===== src/rtl/router_out_fifo.sv =====
// Per-destination output FIFO. Header bytes are tagged on write so the read
// side can track packet boundaries and report when a packet is fully drained.
module router_out_fifo #(
  parameter int DEPTH = 16,
  parameter int WIDTH = 8,
  parameter int ADDR  = 4
) (
  input  logic             clock,
  input  logic             resetn,
  input  logic             soft_reset,
  input  logic             write_enb,
  input  logic             read_enb,
  input  logic             lfd_state,
  input  logic [WIDTH-1:0] data_in,
  output logic [WIDTH-1:0] data_out,
  output logic             full,
  output logic             empty,
  output logic             pkt_busy
);

  localparam int CNT_W = 6;

  typedef struct packed {
    logic             hdr;
    logic [WIDTH-1:0] data;
  } entry_t;

  entry_t           mem [DEPTH];
  logic [ADDR:0]    wr_ptr, rd_ptr;
  logic [CNT_W-1:0] cnt, cnt_nxt;
  logic             do_wr, do_rd;
  entry_t           rd_entry;
  logic [CNT_W-1:0] hdr_len;

  // Extra pointer MSB distinguishes full from empty when addresses match.
  assign empty = (wr_ptr == rd_ptr);
  assign full  = (wr_ptr[ADDR-1:0] == rd_ptr[ADDR-1:0]) &&
                 (wr_ptr[ADDR] != rd_ptr[ADDR]);

  // Soft reset wins over both ports; flags are sampled before the edge.
  assign do_wr = write_enb && !full  && !soft_reset;
  assign do_rd = read_enb  && !empty && !soft_reset;

  assign rd_entry = mem[rd_ptr[ADDR-1:0]];
  // Payload length lives in the upper six bits of the header byte.
  assign hdr_len  = rd_entry.data[WIDTH-1 -: CNT_W];

  always_comb begin
    cnt_nxt = cnt;
    if (do_rd) begin
      if (rd_entry.hdr)
        cnt_nxt = hdr_len + CNT_W'(1);
      else if (cnt != '0)
        cnt_nxt = cnt - CNT_W'(1);
    end
  end

  // Storage has no reset; stale entries are unreachable once pointers clear.
  always_ff @(posedge clock) begin
    if (do_wr)
      mem[wr_ptr[ADDR-1:0]] <= '{hdr: lfd_state, data: data_in};
  end

  always_ff @(posedge clock or negedge resetn) begin
    if (!resetn) begin
      wr_ptr   <= '0;
      rd_ptr   <= '0;
      cnt      <= '0;
      pkt_busy <= 1'b0;
      data_out <= '0;
    end else if (soft_reset) begin
      wr_ptr   <= '0;
      rd_ptr   <= '0;
      cnt      <= '0;
      pkt_busy <= 1'b0;
      data_out <= '0;
    end else begin
      if (do_wr)
        wr_ptr <= wr_ptr + 1'b1;
      if (do_rd) begin
        rd_ptr   <= rd_ptr + 1'b1;
        data_out <= rd_entry.data;
      end
      cnt      <= cnt_nxt;
      pkt_busy <= (cnt_nxt != '0);
    end
  end

endmodule


===== config.mk =====
export PLATFORM = ihp-sg13g2
export DESIGN_NAME = router_out_fifo
export DESIGN_NICKNAME = d
export VERILOG_FILES = /design/src/rtl/router_out_fifo.sv
export SDC_FILE = /design/constraint.sdc
export NUM_CORES = 1
export LEC_CHECK = 0
export ABC_AREA = 1
export BUFFER_PORTS_ARGS = -buffer_cell sg13g2_buf_1
export CELL_PAD_IN_SITES_DETAIL_PLACEMENT = 0
export CELL_PAD_IN_SITES_GLOBAL_PLACEMENT = 1
export CORE_MARGIN = 24
export CORE_UTILIZATION = 50
export CTS_CLUSTER_DIAMETER = 30
export CTS_CLUSTER_SIZE = 7
export DETAILED_ROUTE_END_ITERATION = 10
export GPL_ROUTABILITY_DRIVEN = 0
export HOLD_SLACK_MARGIN = 0.15
export MAX_ROUTING_LAYER = Metal4
export PLACE_DENSITY_LB_ADDON = 0.15
export SLEW_MARGIN = 20
export SYNTH_ARGS = -nofsm -noshare
export SYNTH_HDL_FRONTEND = slang
export SYNTH_SLANG_ARGS = --single-unit
export TNS_END_PERCENT = 20

===== constraint.sdc =====
create_clock -name clock -period 1.95 [get_ports clock]
set_clock_uncertainty 0.15 [all_clocks]
set_input_delay 0.195 -clock clock [delete_from_list [all_inputs] [get_ports clock]]
set_output_delay 0.195 -clock clock [all_outputs]
set_load 0.02 [all_outputs]

==> metrics.md, run 1 <==
| Metric | Value |
|---|---|
| Well-tap cell count | 0 |
| Drt pass-1 iters | 5 |
| Kind of critical path | flop to flop |
| Metal2 WL | 17620 um |
| Cell with the biggest individual delay on the critical path | sg13g2_dfrbpq_2 |
| Dpl hpwl | 24490 um |
| Unique cell type count in the Yosys netlist | 31 |
| Floorplan core area | 0.03096 mm2 |
| Most used cell, CP | sg13g2_nand2_1 |
| Pins over their fanout limit | 1 |
| Critical-path maximum fanout | 8 |
| Via count of the first global-routing pass | 7848 |
| Avg Cell Area, Syn | 15.71 um2 |
| Worst R2R Start | rd_ptr[2]$_DFFE_PN0P_ |
| Antenna violations before repair | 0 |
| Share of layout cells above drive strength 1 | 9.768% |
| Result of the run | complete, but fails checks |
| Summed area of non-filler cells in the final layout | 0.02010 mm2 |
| DRC marker count from the first detailed-route iteration | 318 |
| Placement-stage cell area | 0.01698 mm2 |
| Fmax | 541.7 MHz |
| Clock insertion delay at the later pin of the skew report | 0.38 ns |
| IO Count | 25 |
| Worst path max stage delay | 0.27 ns |
| Via count of the routed design | 7660 |
| Class of the tightest hold or removal check | flop to flop |
| Post-layout net count | 1389 |
| Placed cells | 1229 |
| Failing checks | max-fanout violations |
| Fill cell count | 1596 |
| Max-slew violation count | 0 |
| Post-route DRC | 0 |
| Remaining antenna violation count after routing | 0 |
| Number of levels the H-tree was split into | 5 |
| DR vias/cell | 5.543 |
| Final setup violating endpoints | 0 |
| Synth Register Bits | 169 |
| Final cell count without fillers | 1382 |
| First-pass GRT wire length | 52410 um |
| P_leak | 805.3 nW |
| VDD IR-drop max | 0.006425 V |
| Routed wire length | 33460 um |
| Tot GR Track Use | 12.33% |
| Die boundary width | 226.1 um |
| Worst slew pin tran | 0.3437 ns |
| Required time at the worst-slack endpoint | 2.06 ns |
| Number of standard cells after synthesis | 1009 |
| Post-CTS clock slew at the launch and capture registers of the worst setup and hold paths | 0.03 ns |
| Data arrival time of the critical path | 1.95 ns |
| Number of clock buffers inserted by TritonCTS | 49 |
| Critical path's top delay family | simple AND/OR/NAND/NOR gates |
| Power density of the placed cells | 503.3 mW/mm2 |
| Cell types occupying the most area after synthesis | sg13g2_dfrbpq_1 52%, sg13g2_nand2_1 13%, sg13g2_o21ai_1 11%, sg13g2_nand3_1 4.0%, sg13g2_buf_8 2.8% |
| Area share of the largest cell type after synthesis | 52.21% |
| Register area share after synthesis | 52.21% |
| Routed length on Metal3 | 14690 um |
| Clock tree sinks | 169 |
| Floorplan die area | 0.05111 mm2 |
| Reg-to-reg slack, setup | 0.10 ns |
| Cell type contributing the most total cell area after synthesis | sg13g2_dfrbpq_1 |
| Power consumption | 0.01012 W |
| First element of the critical path | rd_ptr[2]$_DFFE_PN0P_ |
| Cell chain of the critical path | buf_8, buf_4, buf_1, nand2_1, nand2_1, a21oi_1, nor2_1, nand2_1, nand2_2, nand3_1, buf_1, nand2_1, nand3_1, a21oi_2, nor2_2, nand3_1 |
| Maximum number of pins on one net before global-route repair | 17 |
| WL Metal4 | 1156 um |
| Library cell used as clock root buffer | sg13g2_buf_8 |
| Area growth syn-to-layout | 26.79% |
| Highest routing layer actually used | Metal4 |
| Buffers and inverters on the worst path | 4 |
| Final hold vios | 0 |
| Endpoint type of the worst setup path | flop |
| Synth warn | 1 |
| Core Rows | 46 |
| Max-capacitance violation count | 0 |
| Total congestion overflow | 0 |
| Critical Path Start Type | flop |
| Hold path startpoint | mem[0][6]$_DFFE_PP_ |
| Number of antenna repair diodes | 0 |
| Routed wirelength normalized by instance count | 24.21 um |
| Period utilisation layout | 94.67% |
| Post-synth design cell area | 0.01586 mm2 |
| Number of port buffers | 24 |
| Clk buf depth | 3 |
| Fraction of the core area covered by cells at the end of the flow | 64.92% |
| CTS tree | done |
| Starting density of the core | 51.21% |
| Worst max-slew margin expressed relative to the limit | 86.29% |
| Post-route setup TNS | 0 ns |
| Time the final worst path needs with I/O delays and setup | 1.846 ns |
| Vertical extent of the die | 226.1 um |
tightest hold or removal path, stage by stage, from the launching register on:
cell and delay [ns]:
sg13g2_dfrbpq_1 0.18, sg13g2_nand2_1 0.04, sg13g2_o21ai_1 0.04
cell type report:
| type | instances | area (um2) | area share [%] |
|---|---|---|---|
| sequential | 169 | 8285 | 41.21 |
| multi-input combinational | 705 | 6006 | 29.87 |
| clock inverter | 9 | 48.99 | 0.2437 |
| tie | 144 | 1045 | 5.199 |
| timing repair buffer | 239 | 2803 | 13.94 |
| clock buffer | 49 | 1504 | 7.482 |
| inverter | 67 | 411.9 | 2.049 |
cell families (layout without fill, tap and decap cells):
logic type	after synthesis	after routing	synth area share [%]
DFF	169	169	52.21
buffers and inverters	134	364	9.864
AOI/OAI and AO/OA	240	240	13.98
xor gates and xnor gates	7	7	0.6408
other	1	144	0.04577
and+or+nand+nor	458	458	23.25
cell usage in the layout (no fill, tap or decap), types with 21 or more instances in the layout:
| cell | n |
|---|---|
| sg13g2_nand2_2 | 21 |
| sg13g2_a21oi_1 | 46 |
| sg13g2_buf_1 | 112 |
| sg13g2_nor2_1 | 29 |
| sg13g2_o21ai_1 | 185 |
| sg13g2_nand2b_1 | 22 |
| sg13g2_dfrbpq_1 | 166 |
| sg13g2_inv_1 | 68 |
| sg13g2_tiehi | 144 |
| sg13g2_nand3_1 | 70 |
| sg13g2_nand2_1 | 279 |
| sg13g2_buf_8 | 40 |
| sg13g2_dlygate4sd3_1 | 94 |
registers in the layout (all words and copies together) (netlist names):
register and cells:
mem 144, data_out 8, cnt 6, rd_ptr 5, wr_ptr 5, pkt_busy 1
through the flow:
| step | setup slack (ns) | hold slack, ns |
|---|---|---|
| global route | -0.01844 | 0.1570 |
| global placement | 0.08743 | 0.1248 |
| detailed placement | 0.06879 | 0.1296 |
| floorplan | 0.5299 | 0.1152 |
| finish | 0.1039 | 0.1431 |
| CTS | 0.06744 | 0.1501 |
cell usage after synthesis:
cell type / number
sg13g2_nand3b_1: 1
sg13g2_buf_1: 13
sg13g2_nor3_2: 2
sg13g2_tiehi: 1
sg13g2_a22oi_1: 1
sg13g2_nor2b_2: 1
sg13g2_buf_16: 4
sg13g2_nand2b_1: 22
sg13g2_nand2_1: 279
sg13g2_xor2_1: 1
sg13g2_nand3_1: 70
sg13g2_nor3_1: 1
sg13g2_nand2_2: 21
sg13g2_xnor2_1: 6
sg13g2_buf_8: 19
sg13g2_a21o_1: 3
sg13g2_o21ai_1: 185
sg13g2_a21oi_1: 46
sg13g2_nand4_1: 4
sg13g2_and2_1: 2
sg13g2_buf_2: 4
sg13g2_nor2_2: 13
sg13g2_a21oi_2: 5
sg13g2_inv_2: 3
sg13g2_inv_8: 2
sg13g2_inv_4: 3
sg13g2_nor2_1: 29
sg13g2_inv_1: 59
sg13g2_nor2b_1: 13
sg13g2_buf_4: 27
sg13g2_dfrbpq_1: 169
final timing paths:
kind,end,depth (start not counted)
setup / recovery,pkt_busy$_DFF_PN0_,16
hold / removal,mem[0][6]$_DFFE_PP_,2
setup reg to reg,pkt_busy$_DFF_PN0_,16
hold reg to reg,mem[0][6]$_DFFE_PP_,2
max in group asynchronous,data_out[5]$_DFFE_PN0P_,4
min in group asynchronous,data_out[1]$_DFFE_PN0P_,2
power by group:
group / internal (W) / switching [W] / total [W]
Sequential: 0.00514 / 0.000125 / 0.00526
Clock: 0.00245 / 0.00116 / 0.00360
Combinational: 0.000541 / 0.000713 / 0.00125
metal layers:
layer,GRT usage (%),up-vias
Metal3,13.97,154
Metal4,0.2996,0
Metal2,22.28,3491
Metal5,-,-
Metal1,-,4015
timing repair:
item | CTS | global route
hold buffers | 94 | 0
endpoints found under the setup margin | 0 | 33
resized for setup | 0 | 7
setup buffers | 0 | 1
hold endpoints to repair | 142 | 0
Power figures use the tool's default switching activity.
==> run 2: changes to the inputs <==
CORE_UTILIZATION = 45   (was 50)
clock period = 1.5 ns   (was 1.95 ns; I/O delays follow)
==> run 2 against run 1 <==
Net effect:
- the flow finishes with violations (max-fanout violations, negative setup slack)
- global-route usage shrank 0.33 points
- first-iteration DRC count grew 35%
- non-clock buffer count grew 123
- maximum frequency grew 6.3%
- sequential power grew 29%
- worst setup slack lost 0.34 ns
- die area grew 8.7%
- routed wire length grew 5.8%
- hold slack gained 0.0025 ns
- clock power grew 31%
- critical endpoint unchanged
==> metrics.md, run 2 (synthesized netlist as in run 1, its figures left out) <==
| Metric | Value |
|---|---|
| Result of the run | complete, but fails checks |
| Failing checks | max-fanout violations, negative setup slack |
| Critical path's top delay family | simple AND/OR/NAND/NOR gates |
| Number of antenna repair diodes | 0 |
| Number of levels the H-tree was split into | 5 |
| Pins over their fanout limit | 1 |
| Area growth syn-to-layout | 39.42% |
| Final setup violating endpoints | 151 |
| Share of layout cells above drive strength 1 | 14.55% |
| Remaining antenna violation count after routing | 0 |
| Routed wire length | 35400 um |
| DRC marker count from the first detailed-route iteration | 428 |
| Fraction of the core area covered by cells at the end of the flow | 63.59% |
| Via count of the first global-routing pass | 8258 |
| RSZ-0062 raised after global routing | true |
| Library cell used as clock root buffer | sg13g2_buf_8 |
| Tot GR Track Use | 12.00% |
| Worst slew pin tran | 0.2791 ns |
| Post-CTS clock slew at the launch and capture registers of the worst setup and hold paths | 0.03 ns |
| Max-slew violation count | 0 |
| IO Count | 25 |
| CTS tree | done |
| Post-layout net count | 1512 |
| Pre-CTS setup slack | -0.3118 ns |
| Floorplan die area | 0.05556 mm2 |
| Class of the tightest hold or removal check | flop to flop |
| Number of flip-flops under the largest register name | 144 |
| Vertical extent of the die | 235.7 um |
| VDD IR-drop max | 0.01816 V |
| Core Rows | 49 |
| Flip-flop and latch area | 0.008285 mm2 |
| Starting density of the core | 45.61% |
| Critical-path maximum fanout | 6 |
| Fmax | 575.7 MHz |
| Cell with the biggest individual delay on the critical path | sg13g2_dfrbpq_2 |
| Number of clock buffers inserted by TritonCTS | 49 |
| Clock tree sinks | 169 |
| Maximum number of pins on one net before global-route repair | 17 |
| Die boundary width | 235.7 um |
| Clk buf depth | 3 |
| DR vias/cell | 5.298 |
| Most common library cell in the layout ignoring fill and taps | sg13g2_nand2_1 |
| Power consumption | 0.01356 W |
| Max-capacitance violation count | 0 |
| Fill cell count | 1829 |
| Drt pass-1 iters | 4 |
| Total congestion overflow | 0 |
| Most used cell, CP | sg13g2_nand3_1 |
| Antenna violations before repair | 0 |
| Data arrival time of the critical path | 1.84 ns |
| First-pass GRT wire length | 55380 um |
| Final hold vios | 0 |
| Post-route setup TNS | -11.86 ns |
| Via count of the routed design | 7974 |
| Critical Path Start Type | flop |
| Endpoint type of the worst setup path | flop |
| Worst path max stage delay | 0.19 ns |
| Routed wirelength normalized by instance count | 23.52 um |
| Dpl hpwl | 25710 um |
| Well-tap cell count | 0 |
| Cell chain of the critical path | buf_8, nor2_2, buf_2, buf_8, buf_16, nand3_1, nand3_1, nor2b_1, nor2_2, nand2_2, nand3_1, nand2_2, a21oi_2, nand2_2, nor2_2, nand3_1 |
| Kind of critical path | flop to flop |
| P_leak | 947.0 nW |
| Final cell count without fillers | 1505 |
| Floorplan core area | 0.03476 mm2 |
| Area taken by multi-input logic gates | 0.006069 mm2 |
| Period utilisation layout | 115.8% |
| Setup slack after layout | -0.2371 ns |
| Buffers and inverters on the worst path | 4 |
| Number of port buffers | 24 |
| Power density of the placed cells | 613.6 mW/mm2 |
| Required time at the worst-slack endpoint | 1.60 ns |
| Worst max-slew margin expressed relative to the limit | 88.87% |
| Post-route DRC | 0 |
| Highest-count cells in the layout ignoring fill and taps | 271 x sg13g2_nand2_1, 185 x sg13g2_o21ai_1, 166 x sg13g2_dfrbpq_1 |
| Time the final worst path needs with I/O delays and setup | 1.737 ns |
| Clock insertion delay at the later pin of the skew report | 0.38 ns |
| Placed cells | 1301 |
## run 2: power breakdown
| group | total [W] | switching (W) | internal, W |
|---|---|---|---|
| combinational | 0.00205 | 0.00106 | 0.000988 |
| sequential | 0.00681 | 0.000132 | 0.00667 |
| clock | 0.00471 | 0.00152 | 0.00318 |
## run 2: area by class of cell
cell class / count / area share, %
sequential: 169 / 37.48
timing repair buffer: 362 / 21.37
inverter: 67 / 1.945
multi-input combinational: 705 / 27.45
tie: 144 / 4.728
clock buffer: 49 / 6.804
clock inverter: 9 / 0.2216
## run 2: path summary, 6_finish.rpt
kind | start | end | slack [ns] | cells after the start
worst max-delay path | rd_ptr[0]$_DFFE_PN0P_ | pkt_busy$_DFF_PN0_ | -0.24 | 16
worst min-delay path | data_out[6]$_DFFE_PN0P_ | data_out[6]$_DFFE_PN0P_ | 0.15 | 2
worst max register to register | rd_ptr[0]$_DFFE_PN0P_ | pkt_busy$_DFF_PN0_ | -0.24 | 16
worst min register to register | data_out[6]$_DFFE_PN0P_ | data_out[6]$_DFFE_PN0P_ | 0.15 | 2
max in group asynchronous | resetn | wr_ptr[1]$_DFFE_PN0P_ | 0.60 | 3
min in group asynchronous | resetn | data_out[0]$_DFFE_PN0P_ | 0.30 | 2
## run 2: layer usage
metal   vias up  routed length, um  share of wire, %  track usage [%]
Metal1     4278                  -                 -                -
Metal2     3526              19360                55            22.25
Metal3      170              14960                42            13.30
Metal4        0               1084               3.1          0.08684
Metal5        -                  0                 0                -
## run 2: through the flow
step | hold WS (ns) | cell area, um2
after global routing | 0.1602 | 22110
after global placement | 0.1256 | 18220
after floorplan | 0.09701 | 16890
after CTS | 0.1507 | 21980
after detailed placement | 0.1295 | 18220
final | 0.1456 | 22110
## run 2: timing repair
| action | CTS | global route |
|---|---|---|
| endpoints found under the setup margin | 162 | 170 |
| hold endpoints to repair | 171 | 0 |
| setup buffers | 25 | 5 |
| hold buffers | 117 | 0 |
| resized for setup | 15 | 29 |
| pin swaps | 14 | 10 |
## run 2: worst min-delay path, cell delays in order, from the launching register on
cell             delay [ns]
sg13g2_dfrbpq_1        0.18
sg13g2_nand2_1         0.04
sg13g2_o21ai_1         0.04
==> run 3: changes to the inputs <==
SETUP_SLACK_MARGIN = 0.15   (was not set)
==> run 3 against run 2 <==
Net effect:
- the flow still finishes with violations (max-fanout violations, negative setup slack)
- first-iteration DRC count fell by 13%
- routed wire length shrank 3.2%
- via count is essentially flat
- worst setup slack improved by 0.075 ns
- total power fell by 0.17%
- critical path type unchanged
==> metrics.md, run 3 (synthesized netlist as in run 1, its figures left out) <==
| Metric | Value |
|---|---|
| Result of the run | complete, but fails checks |
| Failing checks | max-fanout violations, negative setup slack |
| Critical-path maximum fanout | 7 |
| Post-route setup TNS | -13.88 ns |
| Routed wirelength normalized by instance count | 22.94 um |
| Number of port buffers | 24 |
| Worst path max stage delay | 0.25 ns |
| Tot GR Track Use | 11.69% |
| Critical path's top delay family | simple AND/OR/NAND/NOR gates |
| Clk buf depth | 3 |
| Max-capacitance violation count | 0 |
| Via count of the routed design | 7980 |
| Number of levels the H-tree was split into | 5 |
| DRC marker count from the first detailed-route iteration | 371 |
| Critical Path Start Type | flop |
| Data arrival time of the critical path | 1.77 ns |
| Required time at the worst-slack endpoint | 1.61 ns |
| Drt pass-1 iters | 4 |
| Final hold vios | 0 |
| Highest-count cells in the layout ignoring fill and taps | 242 x sg13g2_nand2_1, 185 x sg13g2_o21ai_1, 166 x sg13g2_dfrbpq_1 |
| Fmax | 601.5 MHz |
| Power density of the placed cells | 598.5 mW/mm2 |
| Fill cell count | 1765 |
| Time the final worst path needs with I/O delays and setup | 1.663 ns |
| Post-CTS clock slew at the launch and capture registers of the worst setup and hold paths | 0.03 ns |
| Share of layout cells above drive strength 1 | 17.87% |
| Logic gate share of total power | 14.9% |
| Core Rows | 49 |
| Kind of critical path | flop to flop |
| Endpoint type of the worst setup path | flop |
| Relative contribution of the clock network to total power | 34.7% |
| Floorplan die area | 0.05556 mm2 |
| Die boundary width | 235.7 um |
| Number of flip-flops under the largest register name | 144 |
| Remaining antenna violation count after routing | 0 |
| Dpl hpwl | 24650 um |
| Final setup violating endpoints | 149 |
| Pint | 0.01086 W |
| Period utilisation layout | 110.8% |
| RSZ-0062 raised after global routing | true |
| Number of antenna repair diodes | 0 |
| Cell chain of the critical path | nor2_2, buf_8, buf_1, nand3_1, buf_1, nand3_1, nor2b_1, nor2_2, nand2_2, nand3_1, nand2_2, a21oi_2, nand2_2, nor2_2, nand3_1 |
| Worst hold slack after final layout | 0.1426 ns |
| Most common library cell in the layout ignoring fill and taps | sg13g2_nand2_1 |
| Cell with the biggest individual delay on the critical path | sg13g2_dfrbpq_2 |
| Vertical extent of the die | 235.7 um |
| Max-slew violation count | 0 |
| Pins over their fanout limit | 1 |
| Library cell used as clock root buffer | sg13g2_buf_8 |
| Setup slack after layout | -0.1625 ns |
| Worst max-slew margin expressed relative to the limit | 88.69% |
| Area growth syn-to-layout | 42.68% |
| Buffers and inverters on the worst path | 3 |
| First-pass GRT wire length | 54420 um |
| DR vias/cell | 5.341 |
| Starting density of the core | 45.61% |
| Worst slew pin tran | 0.2837 ns |
| IO Count | 25 |
| Most used cell, CP | sg13g2_nand3_1 |
| Floorplan core area | 0.03476 mm2 |
| Final cell count without fillers | 1494 |
| Clock tree sinks | 169 |
| Fraction of the core area covered by cells at the end of the flow | 65.08% |
| Clock insertion delay at the later pin of the skew report | 0.39 ns |
| Antenna violations before repair | 0 |
| Placed cells | 1308 |
| Total congestion overflow | 0 |
| Number of clock buffers inserted by TritonCTS | 49 |
| Class of the tightest hold or removal check | flop to flop |
| Maximum number of pins on one net before global-route repair | 17 |
| P_leak | 935.2 nW |
| Proportion of power drawn by flip-flops and latches | 50.4% |
| Post-route DRC | 0 |
| CTS tree | done |
| Well-tap cell count | 0 |
| Via count of the first global-routing pass | 8290 |
| Net switching fraction of the power | 19.81% |
| Switch Pwr | 0.002682 W |
| Post-layout net count | 1501 |
| Routed wire length | 34270 um |
| VDD IR-drop max | 0.01194 V |
[run 3: what timing repair did]
item / in CTS / in global routing
endpoints found under the setup margin: 170 / 170
hold endpoints to repair: 162 / 0
gates cloned: 0 / 0
setup buffers: 12 / 7
hold buffers: 109 / 0
pin swaps: 19 / 13
gates resized for setup: 71 / 51
[run 3: through the flow]
| step | worst slack (ns) | total power [W] | instance area (um2) |
|---|---|---|---|
| CTS | -0.1694 | 0.01352 | 22200 |
| global placement | -0.2167 | 0.008392 | 18290 |
| finish | -0.1625 | 0.01354 | 22620 |
| detailed placement | -0.2574 | 0.008412 | 18290 |
| floorplan | 0.09377 | 0.007857 | 16910 |
| global route | -0.2621 | 0.01404 | 22620 |
[run 3: power groups by stage]
stage / Clock, W / Sequential, W / Combinational (W)
after floorplan: 0 / 0.00686 / 0.00100
after global placement: 0 / 0.00688 / 0.00151
after detailed placement: 0 / 0.00688 / 0.00153
after CTS: 0.00474 / 0.00681 / 0.00196
after global routing: 0.00496 / 0.00685 / 0.00223
final: 0.00470 / 0.00682 / 0.00202
[run 3: worst register-to-register path: cells and delay by family, from the launching register on]
family / cells / stage delay, ns
and+or+nand+nor: 11 / 0.78
buffers and inverters: 3 / 0.31
DFF: 1 / 0.25
AOI/OAI and AO/OA: 1 / 0.07
[run 3: area by class of cell]
type,count,area [um2],area share [%]
Clock buffer,49,1504,6.648
Clock inverter,9,48.99,0.2165
Inverter,67,444.5,1.965
Multi-Input combinational cell,705,6176,27.30
Sequential cell,169,8285,36.62
Tie cell,144,1045,4.619
Timing Repair Buffer,351,5120,22.63
[run 3: metal layers]
layer | wire length (um) | global-route usage, % | up-vias
Metal1 | - | - | 4249
Metal5 | 0 | - | -
Metal2 | 18880 | 21.90 | 3596
Metal3 | 14350 | 12.76 | 135
Metal4 | 1038 | 0.1026 | 0
[run 3: path summary, 6_finish.rpt]
kind,from,to,slack (ns),cells after the start
worst max register to register,rd_ptr[0]$_DFFE_PN0P_,pkt_busy$_DFF_PN0_,-0.16,15
worst min register to register,mem[6][5]$_DFFE_PP_,mem[6][5]$_DFFE_PP_,0.14,2
max in group asynchronous,resetn,rd_ptr[3]$_DFFE_PN0P_,0.59,3
min in group asynchronous,resetn,data_out[2]$_DFFE_PN0P_,0.31,2
worst max-delay path,rd_ptr[0]$_DFFE_PN0P_,pkt_busy$_DFF_PN0_,-0.16,15
worst min-delay path,mem[6][5]$_DFFE_PP_,mem[6][5]$_DFFE_PP_,0.14,2
